This run uses the ASAP7 PDK with modified .lib files. The gates' delay, capacitance and power values were changed, so the results differ from those of the original ASAP7. The other PDK files (.lef, .gds, wire RC) are unchanged.

==> src/rtl/pdm_capture_ctrl_if.sv <==
// ---------------------------------------------------------------------------
// pdm_capture_ctrl_if
//   Read-side stream of the PDM capture FIFO (ready/valid).
//   master : the FIFO owner (pdm_capture_ctrl) drives rd_data / rd_valid.
//   slave  : the consumer (CPU/CSR layer) drives rd_ready.
//
//   rd_data  [15:0] FIFO head sample, meaningful only while rd_valid is 1
//   rd_valid        FIFO not empty
//   rd_ready        consumer accepts the head; pops when rd_valid is also 1
// ---------------------------------------------------------------------------
interface pdm_capture_ctrl_if;
  logic [15:0] rd_data;
  logic        rd_valid;
  logic        rd_ready;

  modport master (output rd_data, output rd_valid, input rd_ready);
  modport slave  (input rd_data, input rd_valid, output rd_ready);
endinterface : pdm_capture_ctrl_if

==> src/rtl/pdm_capture_ctrl.sv <==
// ---------------------------------------------------------------------------
// pdm_capture_ctrl
//   Capture sequencer for the PDM microphone front end. Owns the mic enable
//   and clock-period configuration, discards a programmable number of warm-up
//   samples after a start, and buffers accepted 16-bit PCM samples in a local
//   FIFO drained by the CPU through a ready/valid port.
//
// Ports
//   clk, rst_n        system clock, asynchronous active-low reset
//   start, stop       one-cycle capture start / stop requests (stop wins)
//   period_cfg [7:0]  PDM clock period, latched on an accepted start (>= 2)
//   settle_cfg [15:0] warm-up samples to discard, latched on accepted start
//   irq_level [AW:0]  FIFO fill threshold for irq; 0 disables that term
//   ovf_clear         clears the sticky overflow flag
//   mic_enable        drives pdm_mic.enable (high while WARMUP or RUN)
//   mic_period [7:0]  drives pdm_mic.period
//   pcm_sample [15:0] sample from pdm_mic
//   pcm_valid         sample-valid level from pdm_mic (may stay high long)
//   rd_if             FIFO read stream (rd_data / rd_valid / rd_ready)
//   level [AW:0]      FIFO occupancy, 0..DEPTH
//   busy, running     state != IDLE, state == RUN
//   overflow          sticky: a sample was dropped because the FIFO was full
//   irq               registered level interrupt
// ---------------------------------------------------------------------------
module pdm_capture_ctrl #(
  parameter int DEPTH = 64,
  parameter int AW    = $clog2(DEPTH)
) (
  input  logic                       clk,
  input  logic                       rst_n,
  input  logic                       start,
  input  logic                       stop,
  input  logic [7:0]                 period_cfg,
  input  logic [15:0]                settle_cfg,
  input  logic [AW:0]                irq_level,
  input  logic                       ovf_clear,
  output logic                       mic_enable,
  output logic [7:0]                 mic_period,
  input  logic [15:0]                pcm_sample,
  input  logic                       pcm_valid,
  pdm_capture_ctrl_if.master         rd_if,
  output logic [AW:0]                level,
  output logic                       busy,
  output logic                       running,
  output logic                       overflow,
  output logic                       irq
);

  typedef enum logic [1:0] {
    ST_IDLE   = 2'd0,
    ST_WARMUP = 2'd1,
    ST_RUN    = 2'd2
  } state_e;

  localparam logic [AW:0]   DEPTH_LVL = (AW+1)'(DEPTH);
  localparam logic [AW:0]   LVL_ONE   = (AW+1)'(1);
  localparam logic [AW-1:0] PTR_ONE   = AW'(1);

  state_e          state_q, state_d;
  logic            pv_q, pv_d;          // registered pcm_valid for edge detect
  logic            ev_d_q, ev_d_d;      // write strobe, one cycle after event
  logic [7:0]      period_q, period_d;
  logic [15:0]     settle_q, settle_d;
  logic [AW-1:0]   wr_ptr_q, wr_ptr_d;
  logic [AW-1:0]   rd_ptr_q, rd_ptr_d;
  logic [AW:0]     level_q, level_d;
  logic            overflow_q, overflow_d;
  logic            irq_q, irq_d;

  logic [15:0]     mem [DEPTH];

  logic            start_ok;
  logic            ev;
  logic            pop;
  logic            full;
  logic            push_req;
  logic            push;
  logic            drop;

  // -------------------------------------------------------------------------
  // Control decode
  // -------------------------------------------------------------------------
  // A start is only honoured from IDLE, without a concurrent stop, and with a
  // period that actually toggles the PDM clock.
  assign start_ok = start && !stop && (period_cfg >= 8'd2) && (state_q == ST_IDLE);

  // Rising edge of pcm_valid; events seen while idle are ignored.
  assign ev       = pcm_valid && !pv_q && (state_q != ST_IDLE);

  assign pop      = (level_q != '0) && rd_if.rd_ready;
  assign full     = (level_q == DEPTH_LVL);

  // The strobe only exists for RUN-state events; a stop in the write cycle
  // cancels it.
  assign push_req = ev_d_q && (state_q == ST_RUN) && !stop;

  // A full FIFO still accepts a push when the head is popped in the same cycle.
  assign push     = push_req && (!full || pop);
  assign drop     = push_req && full && !pop;

  // -------------------------------------------------------------------------
  // FSM: state register
  // -------------------------------------------------------------------------
  // NOTE: sequential state uses non-blocking assignments so every flop samples
  // the pre-edge values regardless of block ordering.
  always_ff @(posedge clk or negedge rst_n) begin
    if (!rst_n) begin
      state_q <= ST_IDLE;
    end else begin
      state_q <= state_d;
    end
  end

  // -------------------------------------------------------------------------
  // FSM: next-state logic
  // -------------------------------------------------------------------------
  // NOTE: every combinational output gets a default first so no path leaves it
  // unassigned, which would otherwise infer a latch.
  always_comb begin
    state_d = state_q;
    unique case (state_q)
      ST_IDLE: begin
        if (start_ok) begin
          state_d = (settle_cfg == 16'd0) ? ST_RUN : ST_WARMUP;
        end
      end
      ST_WARMUP: begin
        if (stop) begin
          state_d = ST_IDLE;
        end else if (ev && (settle_q == 16'd1)) begin
          // The event that exhausts the settle count is itself discarded.
          state_d = ST_RUN;
        end
      end
      ST_RUN: begin
        if (stop) begin
          state_d = ST_IDLE;
        end
      end
      default: state_d = ST_IDLE;
    endcase
  end

  // -------------------------------------------------------------------------
  // FSM: outputs
  // -------------------------------------------------------------------------
  always_comb begin
    busy       = (state_q != ST_IDLE);
    running    = (state_q == ST_RUN);
    mic_enable = (state_q != ST_IDLE);
  end

  // -------------------------------------------------------------------------
  // Datapath next-state
  // -------------------------------------------------------------------------
  always_comb begin
    pv_d       = pcm_valid;
    ev_d_d     = ev && (state_q == ST_RUN);
    period_d   = period_q;
    settle_d   = settle_q;
    wr_ptr_d   = wr_ptr_q;
    rd_ptr_d   = rd_ptr_q;
    level_d    = level_q;

    if (start_ok) begin
      period_d = period_cfg;
      settle_d = settle_cfg;
    end else if ((state_q == ST_WARMUP) && ev) begin
      settle_d = settle_q - 16'd1;
    end

    if (start_ok) begin
      // Flush: the previous capture's leftovers are discarded.
      wr_ptr_d = '0;
      rd_ptr_d = '0;
      level_d  = '0;
    end else begin
      if (push) wr_ptr_d = wr_ptr_q + PTR_ONE;
      if (pop)  rd_ptr_d = rd_ptr_q + PTR_ONE;
      unique case ({push, pop})
        2'b10:   level_d = level_q + LVL_ONE;
        2'b01:   level_d = level_q - LVL_ONE;
        default: level_d = level_q;
      endcase
    end

    // Set has priority over clear so a drop in the clear cycle is not lost.
    overflow_d = drop || (overflow_q && !ovf_clear);
    irq_d      = ((irq_level != '0) && (level_q >= irq_level)) || overflow_q;
  end

  // -------------------------------------------------------------------------
  // Datapath registers
  // -------------------------------------------------------------------------
  always_ff @(posedge clk or negedge rst_n) begin
    if (!rst_n) begin
      pv_q       <= 1'b0;
      ev_d_q     <= 1'b0;
      period_q   <= 8'd0;
      settle_q   <= 16'd0;
      wr_ptr_q   <= '0;
      rd_ptr_q   <= '0;
      level_q    <= '0;
      overflow_q <= 1'b0;
      irq_q      <= 1'b0;
    end else begin
      pv_q       <= pv_d;
      ev_d_q     <= ev_d_d;
      period_q   <= period_d;
      settle_q   <= settle_d;
      wr_ptr_q   <= wr_ptr_d;
      rd_ptr_q   <= rd_ptr_d;
      level_q    <= level_d;
      overflow_q <= overflow_d;
      irq_q      <= irq_d;
    end
  end

  // NOTE: the sample storage has no reset; level_q gates every read, so stale
  // contents are never observed and the array can map onto plain RAM.
  always_ff @(posedge clk) begin
    if (push) begin
      mem[wr_ptr_q] <= pcm_sample;
    end
  end

  // -------------------------------------------------------------------------
  // Outputs
  // -------------------------------------------------------------------------
  assign mic_period     = period_q;
  assign level          = level_q;
  assign overflow       = overflow_q;
  assign irq            = irq_q;
  assign rd_if.rd_valid = (level_q != '0);
  assign rd_if.rd_data  = mem[rd_ptr_q];

endmodule : pdm_capture_ctrl
==> src/flat_wrapper.sv <==
// flat-port wrapper written by rule: the top's interface ports become plain ports
module pdm_capture_ctrl_flat 
#(
  parameter int DEPTH = 64,
  parameter int AW    = $clog2(DEPTH)
)
  (clk, rst_n, start, stop, period_cfg, settle_cfg, irq_level, ovf_clear, mic_enable, mic_period, pcm_sample, pcm_valid, level, busy, running, overflow, irq, rd_if_rd_data, rd_if_rd_valid, rd_if_rd_ready);
  pdm_capture_ctrl_if rd_if_i ();
  input  logic clk;
  input  logic rst_n;
  input  logic start;
  input  logic stop;
  input  logic [7:0] period_cfg;
  input  logic [15:0] settle_cfg;
  input  logic [AW:0] irq_level;
  input  logic ovf_clear;
  output logic mic_enable;
  output logic [7:0] mic_period;
  input  logic [15:0] pcm_sample;
  input  logic pcm_valid;
  output logic [AW:0] level;
  output logic busy;
  output logic running;
  output logic overflow;
  output logic irq;
  output wire logic [$bits(rd_if_i.rd_data)-1:0] rd_if_rd_data;
  output wire logic [$bits(rd_if_i.rd_valid)-1:0] rd_if_rd_valid;
  input wire logic [$bits(rd_if_i.rd_ready)-1:0] rd_if_rd_ready;
  assign rd_if_rd_data = rd_if_i.rd_data;
  assign rd_if_rd_valid = rd_if_i.rd_valid;
  assign rd_if_i.rd_ready = rd_if_rd_ready;
  pdm_capture_ctrl #(.DEPTH(DEPTH), .AW(AW)) u_core (.clk(clk), .rst_n(rst_n), .start(start), .stop(stop), .period_cfg(period_cfg), .settle_cfg(settle_cfg), .irq_level(irq_level), .ovf_clear(ovf_clear), .mic_enable(mic_enable), .mic_period(mic_period), .pcm_sample(pcm_sample), .pcm_valid(pcm_valid), .rd_if(rd_if_i), .level(level), .busy(busy), .running(running), .overflow(overflow), .irq(irq));
endmodule
==> config.mk <==
export PLATFORM = asap7
export DESIGN_NAME = pdm_capture_ctrl_flat
export DESIGN_NICKNAME = d
export VERILOG_FILES = /design/src/rtl/pdm_capture_ctrl_if.sv /design/src/rtl/pdm_capture_ctrl.sv /design/src/flat_wrapper.sv
export SDC_FILE = /design/constraint.sdc
export NUM_CORES = 1
export LEC_CHECK = 0
export ABC_CLOCK_PERIOD_IN_PS = 225
export BC_NLDM_LIB_FILES = /design/modified/asap7sc7p5t_AO_RVT_FF_nldm_211120.lib /design/modified/asap7sc7p5t_INVBUF_RVT_FF_nldm_220122.lib /design/modified/asap7sc7p5t_OA_RVT_FF_nldm_211120.lib /design/modified/asap7sc7p5t_SIMPLE_RVT_FF_nldm_211120.lib /design/modified/asap7sc7p5t_SEQ_RVT_FF_nldm_220123.lib
export CAP_MARGIN = 20
export CORE_UTILIZATION = 38
export CORNER = BC
export DETAILED_ROUTE_END_ITERATION = 7
export DONT_BUFFER_PORTS = 1
export SETUP_SLACK_MARGIN = 10.0
export SYNTH_ARGS = -nofsm -noshare
export SYNTH_HDL_FRONTEND = slang
export SYNTH_SLANG_ARGS = --single-unit
==> constraint.sdc <==
# times in ps, capacitances in fF
create_clock -name clk -period 225 [get_ports clk]
set_clock_uncertainty 15 [all_clocks]
set_input_delay 11.25 -clock clk [delete_from_list [all_inputs] [get_ports clk]]
set_output_delay 11.25 -clock clk [all_outputs]
set_load 0.5 [all_outputs]
==> asap7_excerpts/config.mk <==
# Excerpt of asap7/config.mk
# The design's config.mk overrides what is set with ?=.
export DONT_USE_CELLS          = *x1p*_ASAP7* *xp*_ASAP7*
export DONT_USE_CELLS          += SDF* ICG*
export MIN_ROUTING_LAYER       ?= M2
export MIN_CLK_ROUTING_LAYER   ?= M4
export MAX_ROUTING_LAYER       ?= M7
==> asap7_excerpts/tech.lef <==
# Excerpt of asap7/lef/asap7_tech_1x_201209.lef
LAYER M1
  TYPE ROUTING ;
  DIRECTION VERTICAL ;
  PITCH 0.036 ;
  WIDTH 0.018 ;
END M1
LAYER M2
  TYPE ROUTING ;
  DIRECTION HORIZONTAL ;
  WIDTH 0.018 ;
  PITCH 0.045 0.036 ;
END M2
LAYER M3
  TYPE ROUTING ;
  DIRECTION VERTICAL ;
  PITCH 0.036 ;
  WIDTH 0.018 ;
END M3
LAYER M4
  TYPE ROUTING ;
  DIRECTION HORIZONTAL ;
  PITCH 0.048 ;
  WIDTH 0.024 ;
END M4
LAYER M5
  TYPE ROUTING ;
  DIRECTION VERTICAL ;
  PITCH 0.048 ;
  WIDTH 0.024 ;
END M5
LAYER M6
  TYPE ROUTING ;
  DIRECTION HORIZONTAL ;
  PITCH 0.064 ;
  WIDTH 0.032 ;
END M6
LAYER M7
  TYPE ROUTING ;
  DIRECTION VERTICAL ;
  PITCH 0.064 ;
  WIDTH 0.032 ;
  TYPE ROUTING ;
  DIRECTION VERTICAL ;
END M7
# Excerpt of asap7/lef/asap7sc7p5t_28_R_1x_220121a.lef
SITE asap7sc7p5t
  CLASS CORE ;
  SIZE 0.054 BY 0.270 ;
END asap7sc7p5t
==> asap7_excerpts/setRC.tcl <==
# Excerpt of asap7/setRC.tcl
# kohm/um and fF/um, for estimates until the routed wires are extracted.
set_layer_rc -layer M2 -resistance 4.62311E-02 -capacitance 1.84542E-01
set_layer_rc -layer M3 -resistance 3.63251E-02 -capacitance 1.53955E-01
set_layer_rc -layer M4 -resistance 2.03083E-02 -capacitance 1.89434E-01
set_layer_rc -layer M5 -resistance 1.93005E-02 -capacitance 1.71593E-01
set_layer_rc -layer M6 -resistance 1.18619E-02 -capacitance 1.76146E-01
set_layer_rc -layer M7 -resistance 1.25311E-02 -capacitance 1.47030E-01
set_wire_rc -signal -resistance 3.23151E-02 -capacitance 1.73323E-01
set_wire_rc -clock -resistance 5.13971E-02 -capacitance 1.44549E-01
==> asap7_excerpts/modified/cells.lib <==
/* modified .lib (not the original values) */
/* An excerpt, not the whole library; the values are the modified ones that the flow read. Cells:
   for some kinds of gate, the type with the most total area after synthesis of run 1. It also
   covers part of the worst setup path after synthesis of run 1. Delay tables are given for some
   arcs of that path, cut to the rows and columns near its slews and loads. Of an arc's conditions,
   only those that set its delay on the path are kept. Further tables are examples, with their first
   few index points only. Units and nominal conditions, the same in each file, are given once. Other
   cells, attributes and tables are omitted. */
/* /design/modified/asap7sc7p5t_AO_RVT_FF_nldm_211120.lib (modified) */
library (asap7sc7p5t_AO_RVT_FF_nldm_211120) {
  delay_model : table_lookup;
  capacitive_load_unit (1,ff);
  leakage_power_unit : "1pW";
  time_unit : "1ps";
  voltage_unit : "1V";
  nom_voltage : 0.77;
  lu_table_template (delay_template_7x7_x1) {
    variable_1 : input_net_transition;
    variable_2 : total_output_net_capacitance;
  }
  power_lut_template (power_template_7x7_x1) {
    variable_1 : input_transition_time;
    variable_2 : total_output_net_capacitance;
  }
  cell (AO21x1_ASAP7_75t_R) {
    area : 0.08748;
    leakage_power () {
      value : 102.519;
    }
    pin (Y) {
      direction : output;
      function : "(A1 * A2) + (B)";
      internal_power () {
        related_pin : "B";
        when : "(!A1 * !A2)";
        rise_power (power_template_7x7_x1) {
          index_1 ("5, 10, 20");
          index_2 ("0.72, 1.44");
          values ( \
            "0.0809659, 0.084775", \
            "0.0770783, 0.0802126", \
            "0.074802, 0.0776432" \
          );
        }
      }
    }
    pin (A1) {
      direction : input;
      capacitance : 0.80601;
      rise_capacitance : 0.80601;
      fall_capacitance : 0.795076;
    }
    pin (A2) {
      direction : input;
      capacitance : 0.824425;
      rise_capacitance : 0.824425;
      fall_capacitance : 0.824201;
    }
    pin (B) {
      direction : input;
      capacitance : 0.824802;
      rise_capacitance : 0.814863;
      fall_capacitance : 0.824802;
    }
  }
  cell (AO22x1_ASAP7_75t_R) {
    area : 0.13122;
    pin (Y) {
      direction : output;
      function : "(A1 * A2) + (B1 * B2)";
      timing () {
        related_pin : "B1";
        timing_sense : positive_unate;
        timing_type : combinational;
        when : "(!A1 * A2 * B2)";
        cell_fall (delay_template_7x7_x1) {
          index_1 ("5, 10, 20");
          index_2 ("0.72, 1.44, 2.88");
          values ( \
            "10.2046, 11.5548, 13.8292", \
            "11.0029, 12.3503, 14.6324", \
            "12.8039, 14.1382, 16.3887" \
          );
        }
      }
    }
    pin (A1) {
      direction : input;
      capacitance : 0.539657;
      rise_capacitance : 0.539657;
      fall_capacitance : 0.539353;
    }
    pin (A2) {
      direction : input;
      capacitance : 0.586421;
      rise_capacitance : 0.579221;
      fall_capacitance : 0.586421;
    }
    pin (B1) {
      direction : input;
      capacitance : 0.571332;
      rise_capacitance : 0.571332;
      fall_capacitance : 0.564582;
    }
    pin (B2) {
      direction : input;
      capacitance : 0.605968;
      rise_capacitance : 0.605968;
      fall_capacitance : 0.605218;
    }
  }
}
/* /design/modified/asap7sc7p5t_INVBUF_RVT_FF_nldm_220122.lib (modified) */
library (asap7sc7p5t_INVBUF_RVT_FF_nldm_211120) {
  lu_table_template (delay_template_7x7_x1) {
    variable_1 : input_net_transition;
    variable_2 : total_output_net_capacitance;
  }
  cell (BUFx2_ASAP7_75t_R) {
    area : 0.0729;
    leakage_power () {
      value : 123.51;
    }
    pin (Y) {
      direction : output;
      function : "A";
    }
    pin (A) {
      direction : input;
      capacitance : 0.605894;
      rise_capacitance : 0.605894;
      fall_capacitance : 0.605541;
    }
  }
  cell (BUFx3_ASAP7_75t_R) {
    area : 0.08748;
    pin (Y) {
      direction : output;
      function : "A";
      timing () {
        related_pin : "A";
        timing_sense : positive_unate;
        timing_type : combinational;
        cell_fall (delay_template_7x7_x1) {
          index_1 ("10, 20, 40");
          index_2 ("5.76, 11.52");
          values ( \
            "17.0238, 21.5354", \
            "19.9242, 24.4479", \
            "24.4669, 29.0796" \
          );
        }
      }
    }
    pin (A) {
      direction : input;
      capacitance : 0.728189;
      rise_capacitance : 0.728034;
      fall_capacitance : 0.728189;
    }
  }
  cell (INVx1_ASAP7_75t_R) {
    area : 0.04374;
    leakage_power () {
      value : 36.8563;
    }
    pin (Y) {
      direction : output;
      function : "!A";
    }
    pin (A) {
      direction : input;
      capacitance : 0.642693;
      rise_capacitance : 0.642657;
      fall_capacitance : 0.642693;
    }
  }
  cell (INVx2_ASAP7_75t_R) {
    area : 0.05832;
    pin (Y) {
      direction : output;
      function : "!A";
      timing () {
        related_pin : "A";
        timing_sense : negative_unate;
        timing_type : combinational;
        cell_fall (delay_template_7x7_x1) {
          index_1 ("5, 10, 20");
          index_2 ("2.88, 5.76, 11.52");
          values ( \
            "5.39785, 8.34252, 14.19", \
            "6.69923, 9.70624, 15.568", \
            "8.56572, 12.3114, 18.279" \
          );
        }
      }
    }
    pin (A) {
      direction : input;
      capacitance : 1.24122;
      rise_capacitance : 1.24032;
      fall_capacitance : 1.24122;
    }
  }
}
/* /design/modified/asap7sc7p5t_OA_RVT_FF_nldm_211120.lib (modified) */
library (asap7sc7p5t_OA_RVT_FF_nldm_211120) {
  lu_table_template (delay_template_7x7_x1) {
    variable_1 : input_net_transition;
    variable_2 : total_output_net_capacitance;
  }
  cell (OA21x2_ASAP7_75t_R) {
    area : 0.10206;
    leakage_power () {
      value : 203.636;
    }
    pin (Y) {
      direction : output;
      function : "(A1 * B) + (A2 * B)";
      timing () {
        related_pin : "A1";
        timing_sense : positive_unate;
        timing_type : combinational;
        cell_rise (delay_template_7x7_x1) {
          index_1 ("5, 10, 20");
          index_2 ("1.44, 2.88");
          values ( \
            "13.8865, 16.1333", \
            "15.184, 17.4314", \
            "17.6718, 19.896" \
          );
        }
      }
    }
    pin (A1) {
      direction : input;
      capacitance : 0.593623;
      rise_capacitance : 0.585715;
      fall_capacitance : 0.593623;
    }
    pin (A2) {
      direction : input;
      capacitance : 0.62255;
      rise_capacitance : 0.62255;
      fall_capacitance : 0.622484;
    }
    pin (B) {
      direction : input;
      capacitance : 0.610868;
      rise_capacitance : 0.610868;
      fall_capacitance : 0.604082;
    }
  }
}
/* /design/modified/asap7sc7p5t_SIMPLE_RVT_FF_nldm_211120.lib (modified) */
library (asap7sc7p5t_SIMPLE_RVT_FF_nldm_250407) {
  lu_table_template (delay_template_7x7) {
    variable_1 : input_net_transition;
    variable_2 : total_output_net_capacitance;
  }
  power_lut_template (power_template_7x7) {
    variable_1 : input_transition_time;
    variable_2 : total_output_net_capacitance;
  }
  cell (AND2x2_ASAP7_75t_R) {
    area : 0.08748;
    cell_leakage_power : 164.501;
    leakage_power () {
      value : 164.501;
    }
    pin (Y) {
      direction : output;
      function : "(A * B)";
    }
    pin (A) {
      direction : input;
      capacitance : 0.593803;
      rise_capacitance : 0.593803;
      fall_capacitance : 0.581948;
    }
    pin (B) {
      direction : input;
      capacitance : 0.605862;
      rise_capacitance : 0.604946;
      fall_capacitance : 0.605862;
    }
  }
  cell (AND3x1_ASAP7_75t_R) {
    area : 0.08748;
    pin (Y) {
      direction : output;
      function : "(A * B * C)";
      timing () {
        related_pin : "C";
        timing_sense : positive_unate;
        timing_type : combinational;
        cell_rise (delay_template_7x7) {
          index_1 ("40, 80, 160");
          index_2 ("0.72, 1.44");
          values ( \
            "18.6567, 21.0704", \
            "21.064, 23.5408", \
            "24.3163, 26.9683" \
          );
        }
      }
    }
    pin (A) {
      direction : input;
      capacitance : 0.685988;
      rise_capacitance : 0.685043;
      fall_capacitance : 0.685988;
    }
    pin (B) {
      direction : input;
      capacitance : 0.643069;
      rise_capacitance : 0.643069;
      fall_capacitance : 0.63134;
    }
    pin (C) {
      direction : input;
      capacitance : 0.677688;
      rise_capacitance : 0.677688;
      fall_capacitance : 0.665152;
    }
  }
  cell (FAx1_ASAP7_75t_R) {
    area : 0.20412;
    pin (CON) {
      direction : output;
      function : "(!A * !B) + (!A * !CI) + (!B * !CI)";
      timing () {
        related_pin : "CI";
        timing_sense : negative_unate;
        timing_type : combinational;
        when : "(!A * B)";
        cell_rise (delay_template_7x7) {
          index_1 ("10, 20");
          index_2 ("1.44, 2.88");
          values ( \
            "18.9956, 26.6974", \
            "22.0904, 29.8003" \
          );
        }
      }
    }
    pin (SN) {
      direction : output;
      function : "(A * B * !CI) + (A * !B * CI) + (!A * B * CI) + (!A * !B * !CI)";
    }
    pin (A) {
      direction : input;
      capacitance : 2.81973;
      rise_capacitance : 2.81973;
      fall_capacitance : 2.81713;
    }
    pin (B) {
      direction : input;
      capacitance : 3.09393;
      rise_capacitance : 3.08942;
      fall_capacitance : 3.09393;
    }
    pin (CI) {
      direction : input;
      capacitance : 2.27878;
      rise_capacitance : 2.27568;
      fall_capacitance : 2.27878;
    }
  }
  cell (MAJx2_ASAP7_75t_R) {
    area : 0.13122;
    cell_leakage_power : 209.165;
    leakage_power () {
      value : 209.165;
    }
    pin (Y) {
      direction : output;
      function : "(A * B) + (A * C) + (B * C)";
    }
    pin (A) {
      direction : input;
      capacitance : 0.910923;
      rise_capacitance : 0.910923;
      fall_capacitance : 0.910501;
    }
    pin (B) {
      direction : input;
      capacitance : 1.72597;
      rise_capacitance : 1.71072;
      fall_capacitance : 1.72597;
    }
    pin (C) {
      direction : input;
      capacitance : 1.48634;
      rise_capacitance : 1.48282;
      fall_capacitance : 1.48634;
    }
  }
  cell (NAND2x1_ASAP7_75t_R) {
    area : 0.08748;
    cell_leakage_power : 101.502;
    leakage_power () {
      value : 101.502;
    }
    pin (Y) {
      direction : output;
      function : "(!A) + (!B)";
      timing () {
        related_pin : "B";
        timing_sense : negative_unate;
        timing_type : combinational;
        cell_rise (delay_template_7x7) {
          index_1 ("10, 20, 40");
          index_2 ("1.44, 2.88, 5.76");
          values ( \
            "9.32141, 13.0568, 20.3317", \
            "12.0696, 16.2289, 23.5173", \
            "15.9706, 21.431, 29.9733" \
          );
        }
      }
    }
    pin (A) {
      direction : input;
      capacitance : 1.06819;
      rise_capacitance : 1.06819;
      fall_capacitance : 1.03486;
    }
    pin (B) {
      direction : input;
      capacitance : 1.06974;
      rise_capacitance : 1.06815;
      fall_capacitance : 1.06974;
    }
  }
  cell (NOR2x1_ASAP7_75t_R) {
    area : 0.08748;
    cell_leakage_power : 50.0015;
    leakage_power () {
      value : 50.0015;
    }
    pin (Y) {
      direction : output;
      function : "(!A * !B)";
      timing () {
        related_pin : "A";
        timing_sense : negative_unate;
        timing_type : combinational;
        cell_rise (delay_template_7x7) {
          index_1 ("5, 10");
          index_2 ("0.72, 1.44");
          values ( \
            "5.14832, 6.5817", \
            "6.07307, 7.5522" \
          );
        }
      }
      internal_power () {
        related_pin : "B";
        rise_power (power_template_7x7) {
          index_1 ("5, 10");
          index_2 ("0.72, 1.44");
          values ( \
            "0.419599, 0.429296", \
            "0.408818, 0.41686" \
          );
        }
      }
    }
    pin (A) {
      direction : input;
      capacitance : 1.12212;
      rise_capacitance : 1.08433;
      fall_capacitance : 1.12212;
    }
    pin (B) {
      direction : input;
      capacitance : 1.13732;
      rise_capacitance : 1.13732;
      fall_capacitance : 1.1353;
    }
  }
  cell (OR3x1_ASAP7_75t_R) {
    area : 0.08748;
    cell_leakage_power : 104.114;
    leakage_power () {
      value : 104.114;
    }
    pin (Y) {
      direction : output;
      function : "(A) + (B) + (C)";
      timing () {
        related_pin : "C";
        timing_sense : positive_unate;
        timing_type : combinational;
        cell_fall (delay_template_7x7) {
          index_1 ("5, 10, 20");
          index_2 ("0.72, 1.44, 2.88");
          values ( \
            "13.8237, 15.6206, 18.6021", \
            "14.4427, 16.239, 19.2198", \
            "15.6346, 17.4227, 20.4048" \
          );
        }
      }
    }
    pin (A) {
      direction : input;
      capacitance : 0.614473;
      rise_capacitance : 0.614473;
      fall_capacitance : 0.613319;
    }
    pin (B) {
      direction : input;
      capacitance : 0.576396;
      rise_capacitance : 0.565372;
      fall_capacitance : 0.576396;
    }
    pin (C) {
      direction : input;
      capacitance : 0.607492;
      rise_capacitance : 0.595173;
      fall_capacitance : 0.607492;
    }
  }
  cell (TIEHIx1_ASAP7_75t_R) {
    area : 0.04374;
    cell_leakage_power : 1.17619;
    leakage_power () {
      value : 1.17619;
    }
    pin (H) {
      direction : output;
      function : "1";
    }
  }
  cell (XNOR2x2_ASAP7_75t_R) {
    area : 0.16038;
    cell_leakage_power : 179.063;
    leakage_power () {
      value : 179.063;
    }
    pin (Y) {
      direction : output;
      function : "(A * B) + (!A * !B)";
      timing () {
        related_pin : "B";
        timing_sense : non_unate;
        timing_type : combinational;
        cell_rise (delay_template_7x7) {
          index_1 ("5, 10, 20");
          index_2 ("1.44, 2.88, 5.76");
          values ( \
            "15.8187, 17.5917, 20.7601", \
            "16.9634, 18.731, 21.9032", \
            "19.0182, 20.7847, 23.9593" \
          );
        }
      }
    }
    pin (A) {
      direction : input;
      capacitance : 1.50431;
      rise_capacitance : 1.4954;
      fall_capacitance : 1.50431;
    }
    pin (B) {
      direction : input;
      capacitance : 1.40993;
      rise_capacitance : 1.40993;
      fall_capacitance : 1.27632;
    }
  }
}
/* /design/modified/asap7sc7p5t_SEQ_RVT_FF_nldm_220123.lib (modified) */
library (asap7sc7p5t_SEQ_RVT_FF_nldm_220123) {
  lu_table_template (delay_template_7x7) {
    variable_1 : input_net_transition;
    variable_2 : total_output_net_capacitance;
  }
  power_lut_template (passive_power_template_7x1) {
    variable_1 : input_transition_time;
  }
  cell (DFFASRHQNx1_ASAP7_75t_R) {
    area : 0.37908;
    pin (QN) {
      direction : output;
      function : "IQN";
      timing () {
        related_pin : "CLK";
        timing_sense : non_unate;
        timing_type : rising_edge;
        cell_rise (delay_template_7x7) {
          index_1 ("5, 10");
          index_2 ("0.72, 1.44, 2.88");
          values ( \
            "25.8607, 28.3331, 32.4138", \
            "26.9213, 29.4007, 33.4834" \
          );
        }
      }
    }
    pin (CLK) {
      direction : input;
      capacitance : 0.49812;
      rise_capacitance : 0.49812;
      fall_capacitance : 0.497928;
    }
    pin (D) {
      direction : input;
      capacitance : 0.617195;
      rise_capacitance : 0.617195;
      fall_capacitance : 0.614306;
    }
    pin (RESETN) {
      direction : input;
      capacitance : 0.79488;
      rise_capacitance : 0.79488;
      fall_capacitance : 0.7923;
    }
    pin (SETN) {
      direction : input;
      capacitance : 1.15282;
      rise_capacitance : 1.15049;
      fall_capacitance : 1.15282;
    }
    ff (IQN,IQNN) {
      clear : "!SETN";
      clocked_on : "CLK";
      next_state : "!D";
      preset : "!RESETN";
    }
  }
  cell (DFFHQNx1_ASAP7_75t_R) {
    area : 0.2916;
    leakage_power () {
      value : 146.177;
    }
    pin (QN) {
      direction : output;
      function : "IQN";
    }
    pin (CLK) {
      direction : input;
      capacitance : 0.51679;
      rise_capacitance : 0.512275;
      fall_capacitance : 0.51679;
      internal_power () {
        when : "(!D * !QN)";
        fall_power (passive_power_template_7x1) {
          index_1 ("5, 10, 20");
          values ( \
            "0.532855, 0.528554, 0.524725" \
          );
        }
      }
    }
    pin (D) {
      direction : input;
      capacitance : 0.615136;
      rise_capacitance : 0.615136;
      fall_capacitance : 0.613063;
    }
    ff (IQN,IQNN) {
      clocked_on : "CLK";
      next_state : "!D";
    }
  }
}
# results with the modified .lib
=== The excerpt's cells in the synthesized netlist of run 1 ===
{| class="wikitable"
|+ Instances and area
! cell type !! number !! area (um^2)
|-
| DFFHQNx1 || 1024 || 298.598
|-
| AO21x1 || 1219 || 106.638
|-
| NOR2x1 || 832 || 72.783
|-
| AND2x2 || 388 || 33.942
|-
| NAND2x1 || 353 || 30.880
|-
| BUFx2 || 385 || 28.066
|-
| OA21x2 || 229 || 23.372
|-
| DFFASRHQNx1 || 49 || 18.575
|-
| OR3x1 || 137 || 11.985
|-
| INVx1 || 216 || 9.448
|-
| AO22x1 || 63 || 8.267
|-
| BUFx3 || 82 || 7.173
|-
| AND3x1 || 48 || 4.199
|-
| XNOR2x2 || 10 || 1.604
|-
| MAJx2 || 2 || 0.262
|-
| FAx1 || 1 || 0.204
|-
| INVx2 || 1 || 0.058
|-
| TIEHIx1 || 1 || 0.044
|-
| other types (28) || 557 || 70.742
|-
| all cells || 5597 || 726.842
|}

=== Worst setup path after synthesis of run 1, arc by arc ===
No wires, ideal clock.

* Path kind: register to register
* Launch clock arrival: 0.0 ps

{| class="wikitable"
|+ Arc by arc
! cell type !! arc !! edges !! slew at the input (ps) !! load (fF) !! cell delay (ps) !! arrival at the output (ps)
|-
| DFFASRHQNx1 || CLK->QN || rise->rise || 0.0 || 0.73 || 24.8 || 24.8
|-
| BUFx3 || A->Y || rise->rise || 9.4 || 6.78 || 17.3 || 42.2
|-
| INVx2 || A->Y || rise->fall || 15.7 || 3.60 || 8.6 || 50.8
|-
| OR4x1 || B->Y || fall->fall || 10.7 || 3.26 || 23.4 || 74.2
|-
| BUFx3 || A->Y || fall->fall || 15.8 || 7.14 || 19.8 || 94.0
|-
| NAND2x1 || B->Y || fall->rise || 14.2 || 2.88 || 14.4 || 108.4
|-
| INVx1 || A->Y || rise->fall || 22.2 || 2.94 || 13.0 || 121.4
|-
| FAx1 || CI->CON || fall->rise || 16.5 || 2.50 || 26.7 || 148.1
|-
| AND3x1 || C->Y || rise->rise || 45.9 || 0.64 || 18.8 || 166.9
|-
| INVx1 || A->Y || rise->fall || 8.3 || 1.20 || 5.9 || 172.8
|-
| OR3x1 || C->Y || fall->fall || 7.2 || 0.56 || 13.7 || 186.5
|-
| AO22x1 || B1->Y || fall->fall || 5.5 || 1.28 || 11.3 || 197.8
|-
| XNOR2x2 || B->Y || fall->rise || 6.2 || 0.60 || 15.1 || 212.9
|-
| AND2x2 || B->Y || rise->rise || 5.2 || 0.62 || 11.9 || 224.7
|}

* Arrival time: 224.7 ps
* Data required time: 199.8 ps
* Setup slack: -24.9 ps

# results with the modified .lib
==> run_results.csv, run 1 <==
group,metric,value,unit
drt,wl_per_cell,3.08,µm
cells_and_area,utilization,43.9,%
cells_and_area,fin_area,833,µm²
yosys,synth_area,727,µm²
power,p_total,21300,µW
drt,viasPerCell,8.06,
clock_tree,clk_latency,76,ps
grt,grt_max_degree,65,
placed_design,numPlacedInstances,5914,
drt,vias,52500,
timing,post-route-min-period,308,ps
floorplanning,design.die.area,2090,µm²
run_status,outcome,"complete, but fails checks",
yosys,synth.distinct_cells,46,
worst_setup_path,crit_required,199,ps
yosys,synth_area_leaders,"DFFHQNx1 (41%), AO21x1 (15%), NOR2x1 (10%)",
run_status,failed_checks,"negative setup slack",
run,maxCapViolCount,0,
timing,slew_viol_final,0,
timing,fin_ws,-82.5,ps
floorplanning,io_pins,91,
clock_tree,h-tree-depth,2,
timing,post-route-period-util,137,%
worst_setup_path,arrival,281,ps
cells_and_area,area_delta_synth_final,14.6,%
clock_tree,numCtsBuffers,54,
yosys,synth_warnings,1,
worst_setup_path,startpoint_type,"flop",
yosys,ys.flop_type,"DFFHQNx1",
grt,overflow,0,
floorplanning,die_w,45.7,µm
cells_and_area,drive_gt1_share,34.0,%
drt,wl,20100,µm
worst_setup_path,criticalPathCategory,"reg -> out",
yosys,avgSynthCellArea,0.130,µm²
clock_tree,cts_tree,"built",
yosys,yosysTopAreaCell,"DFFHQNx1",
grt,grt_first_pass_wirelength,28400,µm
timing,tightestPinTransition,290,ps
power,cellPowerDensity,25600,nW/µm²
floorplanning,row_count,161,
timing,rsz0062_at_grt,"true",
worst_setup_path,cp_slowest_cell,"OA211x2",
clock_tree,cts_buffer_depth,3,
drt,drt_iter0_drc,1292,
yosys,synth_top_area_share,41.1,%
placed_design,post_dp_cell_area,743,µm²
drt,drc,0,
grt,grt_usage,10.9,%
placed_design,globalplace.congestion,0.587,
grt,grt_pass1_vias,45400,
drt,final_antenna_net_count,0,
min_path,hp-class,"in -> reg",
timing,clock.fmax,3250,MHz
worst_setup_path,crit_buf_inv,2,
power,irDropWorstVdd,15200,µV
timing,setup-tns-final,-1198,ps
worst_setup_path,crit_fanout,33,
yosys,synth_common_cells,"AO21x1 (1219), DFFHQNx1 (1024), NOR2x1 (832)",
floorplanning,core_area,1900,µm²
power,p_leak,0.707,µW
cells_and_area,fin_nets,6128,
clock_tree,path_clk_slew,16,ps
placed_design,hpwl,12100,µm
yosys,postSynthCellCount,5597,
worst_setup_path,critPathMostFrequentCell,"OR3x1",
drt,dr.pass1.iters,4,
cells_and_area,final_cells,6517,
yosys,ys_seq_area_share,43.6,%
clock_tree,cts_sinks,1073,
floorplanning,floorplan.initialDensity,38.3,%
cells_and_area,diodes,0,
worst_setup_path,cp_top_family,"compound AO/OA/AOI/OAI gates",
yosys,synth_seq_cells,1073,
timing,maxSlewHeadroom,9.51,%
worst_setup_path,end_kind,"primary output",
worst_setup_path,cp_cell_sequence,"BUFx3 -> BUFx12f -> OA211x2 -> OR3x1 -> AND3x1 -> OR3x1 -> AO222x2",
placed_design,numPortBuffers,0,
clock_tree,cts_root_buf,"BUFx16f",
yosys,async_flop_share,4.57,%
timing,hold_viol,0,
worst_setup_path,slowest_delay,43,ps
yosys,synth.most_common_cell,"AO21x1",
floorplanning,die_h,45.7,µm
timing,finalSetupViolCount,16,
repair_timing:
action,4_1_cts,5_1_grt
endpoints found under the hold margin,1122,16
setup endpoints to repair,594,303
gates cloned,27,27
hold buffers,404,4
pin swaps,32,35
setup buffers,18,23
flip-flops by register name, summed over array words and instances, names as in the netlist:
| register | count |
|---|---|
| u_core.ev_d_q | 1 |
| u_core.irq | 1 |
| u_core.level | 7 |
| u_core.mem | 1024 |
| u_core.mic_period | 8 |
| u_core.overflow | 1 |
| u_core.pv_q | 1 |
| u_core.rd_ptr_q | 6 |
| u_core.settle_q | 16 |
| u_core.state_q | 2 |
| u_core.wr_ptr_q | 6 |
kinds of logic (layout without fill, tap and decap cells):
family | count (synthesis) | in the layout | synth area share (%)
other | 1 | 49 | 0.00602
adders and majority gates | 3 | 3 | 0.0642
xor gates and xnor gates | 11 | 11 | 0.243
buffers and inverters | 755 | 1220 | 7.49
AOI/OAI and AO/OA | 1894 | 1894 | 25.9
DFF | 1073 | 1073 | 43.6
and+or+nand+nor | 1860 | 1864 | 22.7
through the flow:
step / worst slack, ps / hold WS, ps
2_1_floorplan: -11.5 / -15.6
3_3_place_gp: -1.97 / -10.6
3_5_place_dp: -3.27 / -10.5
4_1_cts: -82.1 / 0.227
5_1_grt: -90.5 / 0.958
6_report: -82.5 / 4.16
power by group:
group          total (µW)  switching, µW  internal [µW]
Combinational        9370           5200           4170
Clock                5830           2680           3160
Sequential           6120            505           5620
Total               21300           8380          12900
routing by layer:
metal | track usage (%) | routed length (µm) | share of wire (%)
M6 | 0 | 0 | 0
M7 | 0 | 0 | 0
M2 | 27.2 | 8080 | 40
M4 | 2.62 | 2080 | 10
M3 | 22.2 | 9600 | 48
M5 | 1.31 | 291 | 1.5
cell usage in the layout, fill, tap and decap left out, types with 179 or more instances in the layout:
cell type  instances
BUFx6f           202
AND2x2           374
AO21x1          1218
OA21x2           229
BUFx3            213
DFFHQNx1        1024
NAND2x1          299
OA211x2          179
INVx1            211
NOR2x1           761
BUFx2            399
worst register-to-register path, stage delays in order, from the launching register on:
cell,delay [ps]
DFFASRHQNx1,30
AND4x2,30
BUFx6f,15
AOI21x1,6
NAND2x2,9
INVx2,8
FAx1,21
AND3x1,20
INVx1,7
OR3x1,13
AO22x1,11
XNOR2x2,15
AND2x2,12
final timing paths:
kind | start | endpoint | slack, ps | depth (start not counted)
setup / recovery | u_core.rd_ptr_q[1] | rd_if_rd_data[10] | -83 | 7
hold / removal | pcm_sample[7] | u_core.mem[9][7] | 4 | 7
setup reg to reg | u_core.level[4] | u_core.level[4] | 4 | 12
hold reg to reg | u_core.mem[19][13] | u_core.mem[19][13] | 10 | 1
max in group asynchronous | rst_n | u_core.level[6] | 136 | 6
min in group asynchronous | rst_n | u_core.settle_q[3] | 7 | 6
cell type report:
type / count / area [µm²]
Multi-Input combinational cell: 3772 / 365
Clock buffer: 83 / 27.8
Tap cell: 403 / 11.8
Inverter: 217 / 9.65
Fill cell: 8759 / 1070
Sequential cell: 1073 / 317
Timing Repair Buffer: 906 / 97.0
Tie cell: 49 / 2.14
Clock inverter: 14 / 2.39
(Power assumes the default switching activity.)
==> inputs of run 2 (changes only) <==
==> constraint.sdc (replaced) <==
# times in ps, capacitances in fF
create_clock -name clk -period 225 [get_ports clk]
set_clock_uncertainty 15 [all_clocks]
set_input_delay 33.75 -clock clk [delete_from_list [all_inputs] [get_ports clk]]
set_output_delay 33.75 -clock clk [all_outputs]
set_load 0.5 [all_outputs]
# results with the modified .lib
==> run_results.csv, run 2 (same netlist as run 1, synthesis figures left out) <==
group,metric,value,unit
worst_setup_path,arrival,273,ps
drt,wl_m3,9510,µm
cells_and_area,final_cells,6448,
run_status,failed_checks,"negative setup slack",
cells_and_area,largest_reg_flops,1024,
cells_and_area,regMostFlops,"u_core.mem",
placed_design,place_ws,-16.1,ps
worst_setup_path,end_kind,"primary output",
floorplanning,core_area,1900,µm²
timing,finalSetupViolCount,22,
placed_design,numPlacedInstances,5954,
grt,grt_first_pass_wirelength,27900,µm
timing,post-route-period-util,143,%
placed_design,hpwl,12400,µm
cells_and_area,area_delta_synth_final,13.8,%
grt,grt_usage,10.8,%
run,maxCapViolCount,0,
timing,rsz0062_at_grt,"true",
worst_setup_path,cp-endpoint,"rd_if_rd_data[3]",
timing,fin_ws,-96.7,ps
clock_tree,numCtsBuffers,54,
timing,slew_viol_final,0,
timing,maxSlewHeadroom,15.2,%
cells_and_area,final_common_cell,"AO21x1",
clock_tree,cts_buffer_depth,3,
clock_tree,cts_tree,"built",
power,irDropWorstVdd,11200,µV
cells_and_area,fin_area,827,µm²
power,p_leak,0.705,µW
timing,tightestPinTransition,271,ps
drt,wl_per_cell,3.12,µm
grt,grt_pass1_vias,44500,
worst_setup_path,regToRegSetupSlack,-1,ps
drt,drt-m2-wl,8100,µm
drt,dr.pass1.iters,4,
drt,final_antenna_net_count,0,
grt,grt_max_degree,65,
power,cellPowerDensity,25800,nW/µm²
floorplanning,die_w,45.7,µm
floorplanning,io_pins,91,
power,p_total,21300,µW
placed_design,globalplace.congestion,0.579,
timing,post-route-min-period,322,ps
worst_setup_path,rr_worst_depth,9,
min_path,whs_path_depth,5,
drt,wl,20100,µm
clock_tree,clk_latency,74,ps
worst_setup_path,crit_required,176,ps
drt,m4WireLength,2160,µm
worst_setup_path,r2r_start,"u_core.level[4]",
worst_setup_path,crit_fanout,12,
floorplanning,design.die.area,2090,µm²
drt,drt_iter0_drc,1320,
floorplanning,floorplan.initialDensity,38.3,%
cells_and_area,diodes,0,
clock_tree,cts_sinks,1073,
worst_setup_path,cp-startpoint,"u_core.rd_ptr_q[0]",
timing,hold_viol,0,
run_status,outcome,"complete, but fails checks",
drt,vias,52600,
drt,drc,0,
worst_setup_path,criticalPathCategory,"reg -> out",
cells_and_area,drive_gt1_share,33.0,%
floorplanning,die_h,45.7,µm
worst_setup_path,timing.rr.end,"u_core.mem[50][5]",
min_path,hp-class,"in -> reg",
placed_design,post_dp_cell_area,748,µm²
cells_and_area,fin_nets,6058,
cells_and_area,final_cell_mix,"AO21x1 (1218), DFFHQNx1 (1024), NOR2x1 (755)",
drt,viasPerCell,8.15,
timing,clock.fmax,3110,MHz
floorplanning,row_count,161,
placed_design,numPortBuffers,0,
clock_tree,h-tree-depth,2,
worst_setup_path,startpoint_type,"flop",
clock_tree,path_clk_slew,19,ps
clock_tree,cts_root_buf,"BUFx16f",
grt,overflow,0,
## run 2: cell count changes in the layout (fill, tap and decap cells not counted), sizes merged
cell,previous run,this run
NOR2,849,851
BUF,989,917
INV,227,228
CKINVDC,4,3
OR4,23,24
## run 2: cell type report
type / count / area [µm²]
inverters: 217 / 9.71
flip-flops and latches: 1073 / 317
multi-input cells: 3775 / 365
fillers: 8845 / 1070
clock buffers: 84 / 28.7
clock inverters: 14 / 2.01
tie cells: 49 / 2.14
well taps: 403 / 11.8
repair buffers: 833 / 91.4
## run 2: repair_timing
action,CTS,global route
setup buffers,27,30
pin swaps,23,42
endpoints found under the setup margin,390,722
endpoints found under the hold margin,1107,102
hold buffers,258,14
gates cloned,13,44
## run 2: worst min-delay path by stage
| stage | end | slack, ps | from |
|---|---|---|---|
| 2_1_floorplan | u_core.ev_d_q | 7 | rst_n |
| 3_3_place_gp | u_core.mem[0][5] | 9 | u_core.mem[0][5] |
| 3_5_place_dp | u_core.mem[0][5] | 10 | u_core.mem[0][5] |
| 4_1_cts | u_core.mem[61][10] | 0.4 | pcm_sample[10] |
| 5_1_grt | u_core.mem[41][0] | 0.7 | pcm_sample[0] |
| 6_report | u_core.mem[22][9] | 7 | pcm_sample[9] |
## run 2: metrics by stage
stage | hold WS, ps | utilization, % | setup TNS (ps)
2_1_floorplan | 6.92 | - | -11.5
3_3_place_gp | 9.44 | 39.4 | -197
3_5_place_dp | 9.78 | 39.4 | -208
4_1_cts | 0.445 | 42.4 | -1520
5_1_grt | 0.725 | 43.6 | -1698
6_report | 6.76 | 43.6 | -1479
## run 2: per-layer routing
layer / up-vias / part of all wire, % / GRT usage (%)
M2: 29800 / 40 / 26.8
M5: 12 / 1.6 / 1.38
M7: - / 0.015 / 0.0184
M3: 3015 / 47 / 21.6
M4: 226 / 11 / 2.66
M6: 4 / 0.040 / 0
M1: 19500 / - / -
## run 2: report_power, final
group	leakage, µW	switching, µW	internal (µW)	total [µW]
logic	0.512	5100	4170	9270
clock network	0.0427	2670	3250	5920
registers	0.149	502	5620	6120
total	0.705	8270	13000	21300
## run 2: critical path, cell delays in order, from the launching register on
cell         delay [ps]
DFFASRHQNx1          39
BUFx6f               20
INVx8                11
BUFx6f               19
BUFx3                20
AO21x1                8
AO221x1              15
OAI22x1              11
OA22x2               20
AO221x1              17
